$ cat src/rtl/scalar_branch_commit.sv
// scalar_branch_commit: ALU-downstream commit stage with a 2-entry skid buffer, branch/jump resolution and registered redirect.
//   clk, rst (async, active-high), flush
//   in_*  : ALU-side op capture (valid/ready, kind, cond, result, sign bits, pc, imm, rd)
//   out_* : head entry handshake toward write-back; wb_en/wb_rd/wb_data describe the head write
//   redirect_valid/redirect_pc : one-cycle registered fetch redirect, target held until the next one
// Sign-bit encoding: POS=2'b00, ZERO=2'b01, NEG=2'b10.
module scalar_branch_commit #(
  parameter int LEN       = 32,
  parameter int REG_IDX_W = 5
) (
  input  logic                 clk,
  input  logic                 rst,
  input  logic                 flush,
  input  logic                 in_valid,
  output logic                 in_ready,
  input  logic [2:0]           in_kind,
  input  logic [2:0]           in_cond,
  input  logic [LEN-1:0]       in_result,
  input  logic [1:0]           in_sign_bits,
  input  logic [LEN-1:0]       in_pc,
  input  logic [LEN-1:0]       in_imm,
  input  logic [REG_IDX_W-1:0] in_rd,
  output logic                 out_valid,
  input  logic                 out_ready,
  output logic                 wb_en,
  output logic [REG_IDX_W-1:0] wb_rd,
  output logic [LEN-1:0]       wb_data,
  output logic                 redirect_valid,
  output logic [LEN-1:0]       redirect_pc
);
  localparam logic [1:0] SIGN_ZERO = 2'b01;
  localparam logic [1:0] SIGN_NEG  = 2'b10;
  localparam logic [2:0] K_REG_WB  = 3'd1;
  localparam logic [2:0] K_BRANCH  = 3'd2;
  localparam logic [2:0] K_JAL     = 3'd3;
  localparam logic [2:0] K_JALR    = 3'd4;
  typedef struct packed {
    logic [2:0]           kind;
    logic [2:0]           cond;
    logic [LEN-1:0]       result;
    logic [1:0]           sign;
    logic [LEN-1:0]       pc;
    logic [LEN-1:0]       imm;
    logic [REG_IDX_W-1:0] rd;
  } entry_t;
  typedef enum logic [1:0] {EMPTY, ONE, TWO} state_t;
  entry_t         ent_q [2];
  entry_t         ent_d [2];
  entry_t         head;
  state_t         state_q, state_d;
  logic           wr_ptr_q, wr_ptr_d;
  logic           rd_ptr_q, rd_ptr_d;
  logic           in_ready_q, in_ready_d;
  logic           redirect_valid_q, redirect_valid_d;
  logic [LEN-1:0] redirect_pc_q, redirect_pc_d;
  logic           in_fire, out_fire, br_taken, taken, is_link;
  logic [LEN-1:0] target;
  assign head      = ent_q[rd_ptr_q];
  assign out_valid = state_q != EMPTY;
  assign in_ready  = in_ready_q;
  assign in_fire   = in_valid & in_ready_q;
  assign out_fire  = out_valid & out_ready;
  assign br_taken  = head.cond == 3'b000 ? head.sign == SIGN_ZERO :
                     head.cond == 3'b001 ? head.sign != SIGN_ZERO :
                     head.cond == 3'b100 ? head.sign == SIGN_NEG  :
                     head.cond == 3'b101 ? head.sign != SIGN_NEG  : 1'b0;
  assign is_link   = head.kind == K_JAL || head.kind == K_JALR;
  assign taken     = head.kind == K_BRANCH ? br_taken : is_link;
  assign target    = head.kind == K_BRANCH ? head.pc + head.imm :
                     head.kind == K_JAL    ? head.result : {head.result[LEN-1:1], 1'b0};
  assign wb_en     = out_valid && (head.kind == K_REG_WB || is_link) && head.rd != '0;
  assign wb_rd     = head.rd;
  assign wb_data   = head.kind == K_REG_WB ? head.result : is_link ? head.pc + LEN'(4) : '0;
  assign redirect_valid = redirect_valid_q;
  assign redirect_pc    = redirect_pc_q;
  always_comb begin
    ent_d            = ent_q;
    state_d          = state_q;
    wr_ptr_d         = wr_ptr_q;
    rd_ptr_d         = rd_ptr_q;
    redirect_valid_d = 1'b0;
    redirect_pc_d    = redirect_pc_q;
    if (flush) begin
      state_d  = EMPTY;
      wr_ptr_d = 1'b0;
      rd_ptr_d = 1'b0;
    end else if (out_fire && taken) begin
      // a taken head discards every younger entry, including one arriving this cycle
      state_d          = EMPTY;
      wr_ptr_d         = 1'b0;
      rd_ptr_d         = 1'b0;
      redirect_valid_d = 1'b1;
      redirect_pc_d    = target;
    end else begin
      if (in_fire) begin
        ent_d[wr_ptr_q] = '{kind: in_kind, cond: in_cond, result: in_result, sign: in_sign_bits,
                            pc: in_pc, imm: in_imm, rd: in_rd};
        wr_ptr_d        = ~wr_ptr_q;
      end
      if (out_fire) rd_ptr_d = ~rd_ptr_q;
      state_d = (in_fire && !out_fire) ? (state_q == EMPTY ? ONE : TWO) :
                (out_fire && !in_fire) ? (state_q == TWO ? ONE : EMPTY) : state_q;
    end
    in_ready_d = state_d != TWO;
  end
  always_ff @(posedge clk or posedge rst) begin
    if (rst) begin
      state_q          <= EMPTY;
      wr_ptr_q         <= 1'b0;
      rd_ptr_q         <= 1'b0;
      in_ready_q       <= 1'b1;
      redirect_valid_q <= 1'b0;
      redirect_pc_q    <= '0;
    end else begin
      state_q          <= state_d;
      wr_ptr_q         <= wr_ptr_d;
      rd_ptr_q         <= rd_ptr_d;
      in_ready_q       <= in_ready_d;
      redirect_valid_q <= redirect_valid_d;
      redirect_pc_q    <= redirect_pc_d;
    end
  end
  always_ff @(posedge clk) begin
    ent_q <= ent_d;
  end
endmodule

$ cat config.mk
export PLATFORM = asap7
export DESIGN_NAME = scalar_branch_commit
export DESIGN_NICKNAME = d
export VERILOG_FILES = /design/src/rtl/scalar_branch_commit.sv
export SDC_FILE = /design/constraint.sdc
export NUM_CORES = 1
export LEC_CHECK = 0
export ABC_AREA = 0
export BUFFER_PORTS_ARGS = -buffer_cell BUFx4_ASAP7_75t_R
export CAP_MARGIN = 20
export CORE_MARGIN = 3
export CORE_UTILIZATION = 55
export CORNER = TC
export DETAILED_ROUTE_END_ITERATION = 8
export MAX_ROUTING_LAYER = M5
export PLACE_DENSITY = 0.76
export SETUP_SLACK_MARGIN = 30.0
export SLEW_MARGIN = 20
export SYNTH_ARGS = -nofsm -noshare
export SYNTH_HDL_FRONTEND = slang
export SYNTH_SLANG_ARGS = --single-unit
$ cat constraint.sdc
# times in ps, capacitances in fF
create_clock -name clk -period 727 [get_ports clk]
set_input_delay 0 -clock clk [delete_from_list [all_inputs] [get_ports clk]]
set_output_delay 0 -clock clk [all_outputs]
set_load 2 [all_outputs]
==> results.py, run 1 <==
metrics = {
    "run_status": {
        "status": "finished clean",
    },
    "drt": {
        "vias_per_cell": 7.21,
        "routedWlPerCell_um": 2.37,
        "dr.first_iter.drc_count": 485,
        "vias": 20400,
        "wl_um": 6710,
        "drt_pre_antenna_iters": 4,
        "ant_nets": 0,
        "drc": 0,
    },
    "die": {
        "die-area_um2": 692,
        "coreArea_um2": 405,
        "io_pins": 187,
        "fp.dieW_um": 26.3,
        "die_h_um": 26.3,
        "start_util_pct": 56.0,
        "num_rows": 74,
    },
    "job": {
        "cap_violations": 0,
    },
    "clocking": {
        "cts_tree": "built",
        "clkLatencyLatePin_ps": 108,
        "cts.path.max_buffers": 3,
        "htreeDepth": 1,
        "cts_sinks": 256,
        "root_buffer": "BUFx4",
        "cts.clk_slew.worst_paths_ps": 17,
        "cts_made_buffers": 31,
    },
    "place": {
        "place_congestion": 0.692,
        "io_buffers": 186,
        "dp_slack_ps": 125,
        "dp.final_hpwl_um": 4370,
        "dpl_cell_area_um2": 246,
    },
    "power_and_ir_drop": {
        "internal-power_mw": 1.75,
        "p_clk_share_pct": 13.3,
        "pwr-share-comb_pct": 54.5,
        "power_switching_mw": 1.04,
        "irDropWorstVdd_uv": 3330,
        "p_seq_share_pct": 32.3,
        "p_leak_nw": 255,
        "power_density_nw_per_um2": 9110,
        "power_mw": 2.79,
        "switching_share_pct": 37.3,
    },
    "yosys": {
        "syn_area_um2": 227,
        "synth_warnings": 1,
        "ys_ff_latch": 256,
        "ys_types": 43,
        "syn_area_per_cell_um2": 0.126,
        "seq_area_frac_synth_pct": 34.4,
        "synthCells": 1796,
    },
    "final_layout": {
        "layout.nets": 2774,
        "final_area_um2": 306,
        "final_common_cell": "BUFx2",
        "multi_input_area_um2": 136,
        "area_growth_syn_to_layout_pct": 35.2,
        "ff_latch_area_um2": 78.0,
        "n_antenna_cell": 0,
        "drive_above_1_share_pct": 48.8,
        "nFillCells": 1924,
        "final_cell_mix": "701 x BUFx2, 317 x AO21x1, 240 x NOR2x1, 218 x DFFHQNx1, 189 x BUFx4",
    },
    "worst_hold_path": {
        "holdPathStages": 8,
        "hp-start": "in_result[23]",
        "hold_path_end": "ent_q[94]",
        "hold_path_class": "in2reg",
    },
    "sta": {
        "setup-tns-final_ps": 0,
        "max_clock_freq_ghz": 1.42,
        "fin_crit_ps": 703,
        "final_hold_viol_count": 0,
        "whs_ps": 6.61,
        "setup_slack_ps": 23.8,
        "slew-limit-headroom_pct": 5.81,
        "setup_viol": 0,
        "rsz0062_at_grt": "false",
        "drv_slew": 0,
        "finalClockSkew_ps": 10.1,
        "max_slew.worst_pin.slew_ps": 301,
        "fin_crit_sh_pct": 96.7,
    },
    "grt": {
        "overflow": 0,
        "grt_use_total_pct": 13.3,
        "grt_max_degree": 111,
        "grt_pass1_vias": 17000,
        "grt_pass1_wl_um": 9310,
    },
    "setup_path": {
        "start_kind": "flip-flop",
        "regToRegStartpoint": "rd_ptr_q",
        "reg2reg_depth": 12,
        "worst-setup-path-type": "reg2out",
        "worst-path-max-fanout": 67,
        "worst_ep_arrival_time_ps": 703,
        "end_kind": "output pin",
        "r2r_slack_ps": 85,
        "r2r-end": "ent_q[55]",
        "required_ps": 727,
    },
}
-- routing by layer --
metal / wire (µm) / GRT usage (%) / vias to the layer above
M5: 265 / 2.72 / 0
M1: - / - / 7837
M2: 2400 / 23.9 / 10900
M4: 803 / 3.46 / 212
M3: 3240 / 19.7 / 1500
M7: 0 / - / -
M6: 0 / - / 0
-- registers in the layout (all words and copies together), names as in the netlist --
register and flops:
wr_ptr_q 1, ent_q 218, state_q 2, redirect_valid 1
in_ready 1, redirect_pc 32, rd_ptr_q 1
-- final cells by class --
cell class	instances	share of cell area (%)
timing repair buffer	903	23.9
multi-input combinational	1337	44.5
timing repair inverter	1	0.0286
clock inverter	3	0.0619
tap	148	1.41
inverter	91	1.32
sequential	256	25.5
clock buffer	55	2.72
tie	38	0.543
-- timing repair --
item	4_1_cts	5_1_grt
pin swaps	0	1
setup endpoints to repair	2	3
hold endpoints to repair	266	139
resized for setup	6	4
setup buffers	2	4
cloned	2	0
hold buffers	428	265
-- cell usage after synthesis (all sizes together) --
library cell / n / area [µm²]
NOR2: 240 / 21.0
OR2: 27 / 2.36
AO31: 3 / 0.700
OR4: 16 / 1.63
NAND2: 128 / 11.2
OR3: 40 / 3.50
AND3: 28 / 2.45
DFFASRHQN: 38 / 14.4
OA211: 24 / 2.80
INV: 91 / 3.99
AO32: 44 / 5.13
OA222: 1 / 0.175
NAND3: 8 / 1.28
OA31: 5 / 1.09
OAI22: 5 / 0.729
AO221: 4 / 0.583
NOR3: 5 / 0.802
AO222: 1 / 0.175
DFFHQN: 218 / 63.6
FA: 1 / 0.204
AND2: 128 / 11.2
AOI22: 1 / 0.146
XNOR2: 76 / 12.2
AOI21: 75 / 8.75
AO22: 7 / 0.919
TIEHI: 1 / 0.0437
MAJ: 13 / 1.71
AO21: 317 / 27.7
OA33: 1 / 0.146
OA22: 4 / 0.583
AOI221: 8 / 1.63
AO211: 1 / 0.233
XOR2: 26 / 4.17
BUF: 111 / 8.25
AND4: 32 / 3.27
OAI21: 21 / 2.45
OR5: 2 / 0.233
AOI211: 8 / 1.40
OA21: 37 / 3.78
-- how the worst max path moves through the flow --
| stage | slack [ps] | startpoint | to |
|---|---|---|---|
| floorplan | 65 | rd_ptr_q | redirect_pc[28] |
| global placement | 124 | rd_ptr_q | redirect_pc[27] |
| detailed placement | 125 | rd_ptr_q | wb_data[31] |
| CTS | 56 | rd_ptr_q | wb_data[31] |
| global route | 24 | rd_ptr_q | wb_data[31] |
| finish | 24 | rd_ptr_q | wb_data[31] |
-- cell families after synthesis --
kind of cell / Yosys count / synth area share, %
AND/OR/NAND/NOR: 654 / 26.0
AO/OA/AOI/OAI: 567 / 26.1
flip-flops: 256 / 34.4
buffers and inverters: 202 / 5.40
XOR/XNOR: 102 / 7.22
adder cells (fa/ha/maj): 14 / 0.843
other: 1 / 0.0193
-- metrics by stage --
| step | cells | utilization [%] |
|---|---|---|
| 4_1_cts | 2561 | 70.7 |
| 5_1_grt | 2832 | 75.7 |
| 3_3_place_gp | 2071 | 60.7 |
| 3_5_place_dp | 2071 | 60.7 |
| 6_report | 2832 | 75.7 |
| 2_1_floorplan | 1833 | - |
-- power by group through the flow --
stage               sequential (mW)  combinational, mW  clock, mW
global route                  0.911               1.58      0.384
global placement              0.906               1.33          0
finish                        0.901               1.52      0.370
detailed placement            0.908               1.34          0
CTS                           0.896               1.44      0.367
floorplan                     0.877               1.11          0
-- critical path, cell delays in order, from the launching register on --
cell and delay (ps):
DFFASRHQNx1 75, BUFx24 39, BUFx12f 40, AND2x2 49
AOI21x1 28, NAND3x1 24, OR4x1 41, OR3x2 44
OR4x1 56, OR4x1 45, XOR2x2 34, AO32x1 29
BUFx4 30
No activity file was read; power rests on OpenSTA's default activity.
==> run 2, diff against run 1 <==
clock period = 730 ps   (was 727 ps; I/O delays follow)
==> run 2 against run 1 <==
  * Power decreased by 0.85%
  * Non-clock buffer count increased by 14
  * Die area unchanged
  * Via count down 0.13%
  * Critical endpoint unchanged
  * Largest cell class unchanged
  * Highest routed layer unchanged
==> results.py, run 2 (same netlist as run 1, synthesis figures left out) <==
metrics = {
    "clocking": {
        "cts.clk_slew.worst_paths_ps": 16,
        "cts_sinks": 256,
        "cts_made_buffers": 31,
        "clkLatencyLatePin_ps": 109,
        "cts.path.max_buffers": 3,
        "htreeDepth": 1,
        "root_buffer": "BUFx4",
        "cts_tree": "built",
    },
    "place": {
        "dp.final_hpwl_um": 4390,
        "io_buffers": 186,
        "dp_slack_ps": 117,
        "place_inst": 2082,
        "place_congestion": 0.669,
    },
    "grt": {
        "grt_pass1_vias": 17100,
        "grt_use_total_pct": 13.5,
        "overflow": 0,
        "grt_max_degree": 127,
        "grt_pass1_wl_um": 9400,
    },
    "final_layout": {
        "final-instance-count-excl-fill": 2844,
        "final_common_cell": "BUFx2",
        "final_cell_mix": "693 x BUFx2, 312 x AO21x1, 240 x NOR2x1, 218 x DFFHQNx1, 190 x BUFx4",
        "drive_above_1_share_pct": 49.3,
        "n_antenna_cell": 0,
        "regMostFlops": "ent_q",
        "nFillCells": 1887,
        "layout.nets": 2787,
        "area_growth_syn_to_layout_pct": 35.7,
        "largest_reg_flops": 218,
    },
    "power_and_ir_drop": {
        "power_density_nw_per_um2": 9000,
        "power_mw": 2.77,
        "irDropWorstVdd_uv": 2940,
        "p_leak_nw": 258,
    },
    "sta": {
        "setup_viol": 0,
        "drv_slew": 0,
        "fin_crit_sh_pct": 94.8,
        "max_clock_freq_ghz": 1.45,
        "rsz0062_at_grt": "false",
        "finalClockSkew_ps": 8.78,
        "max_slew.worst_pin.slew_ps": 272,
        "setup-tns-final_ps": 0,
        "slew-limit-headroom_pct": 15.0,
        "final_hold_viol_count": 0,
        "fin_crit_ps": 692,
        "setup_slack_ps": 38.3,
    },
    "setup_path": {
        "required_ps": 730,
        "cp_cell_sequence": "BUFx6f -> BUFx24 -> BUFx12f -> AND2x2 -> AOI21x1 -> NAND3x1 -> OR4x1 -> OR3x2 -> OR4x1 -> OR4x1 -> XOR2x2 -> AO32x1 -> BUFx4",
        "start_kind": "flip-flop",
        "end_kind": "output pin",
        "worst-setup-path-type": "reg2out",
        "crit_family": "simple AND/OR/NAND/NOR gates",
        "worst-path-max-fanout": 63,
        "r2r_slack_ps": 73,
        "crit_top_cell": "OR4x1",
        "cp.buffers_inverters": 4,
        "cpPeakStageDelay_ps": 61,
        "slowest_stage": "DFFASRHQNx1",
        "worst_ep_arrival_time_ps": 692,
    },
    "drt": {
        "vias_per_cell": 7.17,
        "routedWlPerCell_um": 2.36,
        "ant_nets": 0,
        "vias": 20400,
        "wl_um": 6720,
        "dr.first_iter.drc_count": 529,
        "drc": 0,
        "drt_pre_antenna_iters": 4,
    },
    "die": {
        "die_h_um": 26.3,
        "coreArea_um2": 405,
        "die-area_um2": 692,
        "start_util_pct": 56.0,
        "num_rows": 74,
        "fp.dieW_um": 26.3,
        "io_pins": 187,
    },
    "run_status": {
        "status": "finished clean",
    },
    "job": {
        "cap_violations": 0,
    },
    "worst_hold_path": {
        "hold_path_class": "in2reg",
    },
}
[run 2: cell types whose count changed in the layout (fill, tap and decap cells not counted), sizes merged]
cell,change
BUF,+13
INV,-1
[run 2: worst reg2reg max path: cells and delay by family, from the launching register on]
kind | cells | stage delay, ps
compound gates | 5 | 176
simple gates | 4 | 280
flops | 1 | 61
buf+inv | 4 | 127
[run 2: per-layer routing]
| layer | global-route usage (%) | vias up | wire [µm] |
|---|---|---|---|
| M7 | - | - | 0 |
| M5 | 2.47 | 0 | 236 |
| M4 | 3.05 | 196 | 812 |
| M3 | 20.6 | 1461 | 3270 |
| M1 | - | 7861 | - |
| M2 | 24.1 | 10900 | 2400 |
| M6 | - | 0 | 0 |
[run 2: what timing repair did]
action                     4_1_cts  5_1_grt
resized for setup                3       23
hold buffers                   430      256
cloned                           0        1
pin swaps                        0       11
setup endpoints to repair        3        4
hold endpoints to repair       266      133
setup buffers                    1       15
[run 2: layout make-up]
| type | count | area, µm² | area share, % |
|---|---|---|---|
| Tie cell | 38 | 1.66 | 0.540 |
| Timing Repair Buffer | 917 | 74.5 | 24.2 |
| Clock inverter | 3 | 0.306 | 0.0996 |
| Clock buffer | 54 | 7.83 | 2.55 |
| Multi-Input combinational cell | 1337 | 137 | 44.5 |
| Sequential cell | 256 | 78.0 | 25.4 |
| Inverter | 91 | 4.04 | 1.31 |
| Tap cell | 148 | 4.32 | 1.40 |
[run 2: metrics by stage]
step | hold WS, ps | util, % | instance area [µm²]
6_report | 6.57 | 76.0 | 308
5_1_grt | 1.31 | 76.0 | 308
4_1_cts | -81.7 | 70.7 | 286
3_5_place_dp | 33.6 | 60.9 | 246
3_3_place_gp | 33.4 | 60.9 | 246
2_1_floorplan | 8.20 | - | 228
[run 2: where the power goes]
part | switching (mW) | total [mW] | internal, mW
registers | 0.186 | 0.896 | 0.710
logic | 0.696 | 1.52 | 0.821
clock network | 0.157 | 0.355 | 0.198
[run 2: worst paths after layout]
path | from | to | depth (start not counted)
worst max register to register | rd_ptr_q | ent_q[159] | 13
worst min-delay path | in_imm[2] | ent_q[116] | 7
max in group asynchronous | rst | redirect_pc[13] | 10
worst max-delay path | rd_ptr_q | wb_data[31] | 13
min in group asynchronous | rst | in_ready | 9
worst min register to register | redirect_pc[1] | redirect_pc[1] | 1
==> run 3, diff against run 2 <==
CTS_CLUSTER_SIZE = 30   (was unset)
PLACE_DENSITY = unset   (was 0.76)
PLACE_DENSITY_LB_ADDON = 0.15   (was unset)
==> run 3 against run 2 <==
  * Power down 0.85%
  * Fmax down 0.70%
  * Register-to-register slack better by 71 ps
  * Hold slack worse by 2.5 ps
  * Clock skew up 3.3 ps
  * Combinational power about the same
  * Clock-buffer cell count down 3
  * Utilization down 0.14 points
  * Wire length down 0.54%
  * Setup slack worse by 4.9 ps
  * First-iteration DRC count down 15%
  * Via count down 0.89%
  * Critical path type unchanged
  * Largest cell class unchanged
  * Largest power group unchanged
==> results.py, run 3 (same netlist as run 1, synthesis figures left out) <==
metrics = {
    "place": {
        "place_congestion": 0.674,
        "dp.final_hpwl_um": 4520,
        "io_buffers": 186,
    },
    "final_layout": {
        "drive_above_1_share_pct": 49.2,
        "n_antenna_cell": 0,
        "area_growth_syn_to_layout_pct": 35.5,
        "largest_reg_flops": 218,
        "final_cell_mix": "699 x BUFx2, 317 x AO21x1, 240 x NOR2x1, 218 x DFFHQNx1, 189 x BUFx4",
        "post-route-util_pct": 75.9,
        "regMostFlops": "ent_q",
        "layout.nets": 2791,
        "nFillCells": 1906,
        "final_common_cell": "BUFx2",
    },
    "worst_hold_path": {
        "hp-start": "in_pc[14]",
        "hold_path_class": "in2reg",
    },
    "die": {
        "fp.dieW_um": 26.3,
        "num_rows": 74,
        "start_util_pct": 56.0,
        "die-area_um2": 692,
        "coreArea_um2": 405,
        "die_h_um": 26.3,
        "io_pins": 187,
    },
    "sta": {
        "finalClockSkew_ps": 12.1,
        "slew-limit-headroom_pct": 30.4,
        "fin_crit_sh_pct": 95.4,
        "setup_viol": 0,
        "rsz0062_at_grt": "false",
        "final_hold_viol_count": 0,
        "fin_crit_ps": 697,
        "max_slew.worst_pin.slew_ps": 223,
        "max_clock_freq_ghz": 1.44,
        "drv_slew": 0,
        "setup-tns-final_ps": 0,
    },
    "clocking": {
        "cts.path.max_buffers": 3,
        "htreeDepth": 1,
        "cts_sinks": 256,
        "root_buffer": "BUFx4",
        "cts.clk_slew.worst_paths_ps": 17,
        "cts_made_buffers": 31,
        "clkLatencyLatePin_ps": 112,
        "cts_tree": "built",
    },
    "drt": {
        "vias_per_cell": 7.10,
        "ant_nets": 0,
        "vias": 20200,
        "wl_um": 6680,
        "drt_pre_antenna_iters": 4,
        "drc": 0,
        "routedWlPerCell_um": 2.35,
        "dr.first_iter.drc_count": 451,
    },
    "setup_path": {
        "regToRegStartpoint": "rd_ptr_q",
        "cp_cell_sequence": "BUFx6f -> INVx6 -> BUFx10 -> AOI21x1 -> NAND3x1 -> OR4x1 -> OR3x2 -> OR4x1 -> OR4x1 -> XOR2x2 -> AO32x1 -> BUFx4",
        "r2r-end": "ent_q[153]",
        "slowest_stage": "BUFx10",
        "worst-setup-path-type": "reg2out",
        "crit_start": "rd_ptr_q",
        "cp-endpoint": "wb_data[31]",
        "crit_top_cell": "OR4x1",
        "worst-path-max-fanout": 71,
        "reg2reg_depth": 13,
        "worst_ep_arrival_time_ps": 697,
        "cpPeakStageDelay_ps": 67,
        "end_kind": "output pin",
        "start_kind": "flip-flop",
        "r2r_slack_ps": 143,
        "required_ps": 730,
    },
    "run_status": {
        "status": "finished clean",
    },
    "grt": {
        "overflow": 0,
        "grt_max_degree": 72,
        "grt_pass1_vias": 17100,
        "grt_pass1_wl_um": 9440,
        "grt_use_total_pct": 13.5,
    },
    "power_and_ir_drop": {
        "p_leak_nw": 256,
        "irDropWorstVdd_uv": 3490,
        "power_density_nw_per_um2": 8940,
    },
    "job": {
        "cap_violations": 0,
    },
}
## run 3: metrics by stage
stage                     hold WS, ps  cells  total power [mW]  area (µm²)  worst slack (ps)
final                            4.04   2847              2.75         307              33.4
after detailed placement         33.6   2091              2.25         247               123
after global placement           33.4   2091              2.23         247               132
after global routing           0.0585   2847              2.82         307              32.3
after floorplan                  8.20   1833              1.98         228              67.6
after CTS                       -81.1   2583              2.67         287              39.2
## run 3: worst min-delay path by stage
stage / end / depth (start not counted)
global placement: ent_q[50] / 2
detailed placement: ent_q[179] / 2
finish: ent_q[160] / 7
floorplan: ent_q[216] / 1
CTS: ent_q[86] / 2
global route: ent_q[166] / 7
## run 3: timing repair
item                       4_1_cts  5_1_grt
pin swaps                        0        1
gates resized for setup          4        7
setup buffers                    2        4
hold buffers                   433      258
setup endpoints to repair        2        3
gates cloned                     1        0
hold endpoints to repair       267      143
## run 3: cell type report
class                           instances  area (µm²)  area share (%)
Tie cell                               38        1.66           0.541
Multi-Input combinational cell       1337         136            44.4
Inverter                               91        4.05            1.32
Sequential cell                       256        78.0            25.4
Clock inverter                          5       0.656           0.214
Timing Repair Buffer                  921        74.4            24.2
Tap cell                              148        4.32            1.41
Clock buffer                           51        7.54            2.46
## run 3: report_power, final
group	switching, mW	total, mW	internal [mW]
registers	0.186	0.896	0.710
logic	0.688	1.50	0.810
clock network	0.158	0.351	0.193
## run 3: per-layer routing
layer | up-vias | routed length [µm] | GRT usage (%)
M5 | 0 | 208 | 2.30
M6 | 0 | 0 | -
M4 | 165 | 792 | 3.87
M2 | 10800 | 2390 | 23.5
M3 | 1338 | 3300 | 20.9
M1 | 7868 | - | -
M7 | - | 0 | -
## run 3: critical path, delay by kind of cell (launching register included)
kind | cells | cell delay (ps)
AOI/OAI and AO/OA | 2 | 76
xor gates and xnor gates | 1 | 34
buffers and inverters | 4 | 141
DFF | 1 | 59
and+or+nand+nor | 5 | 211
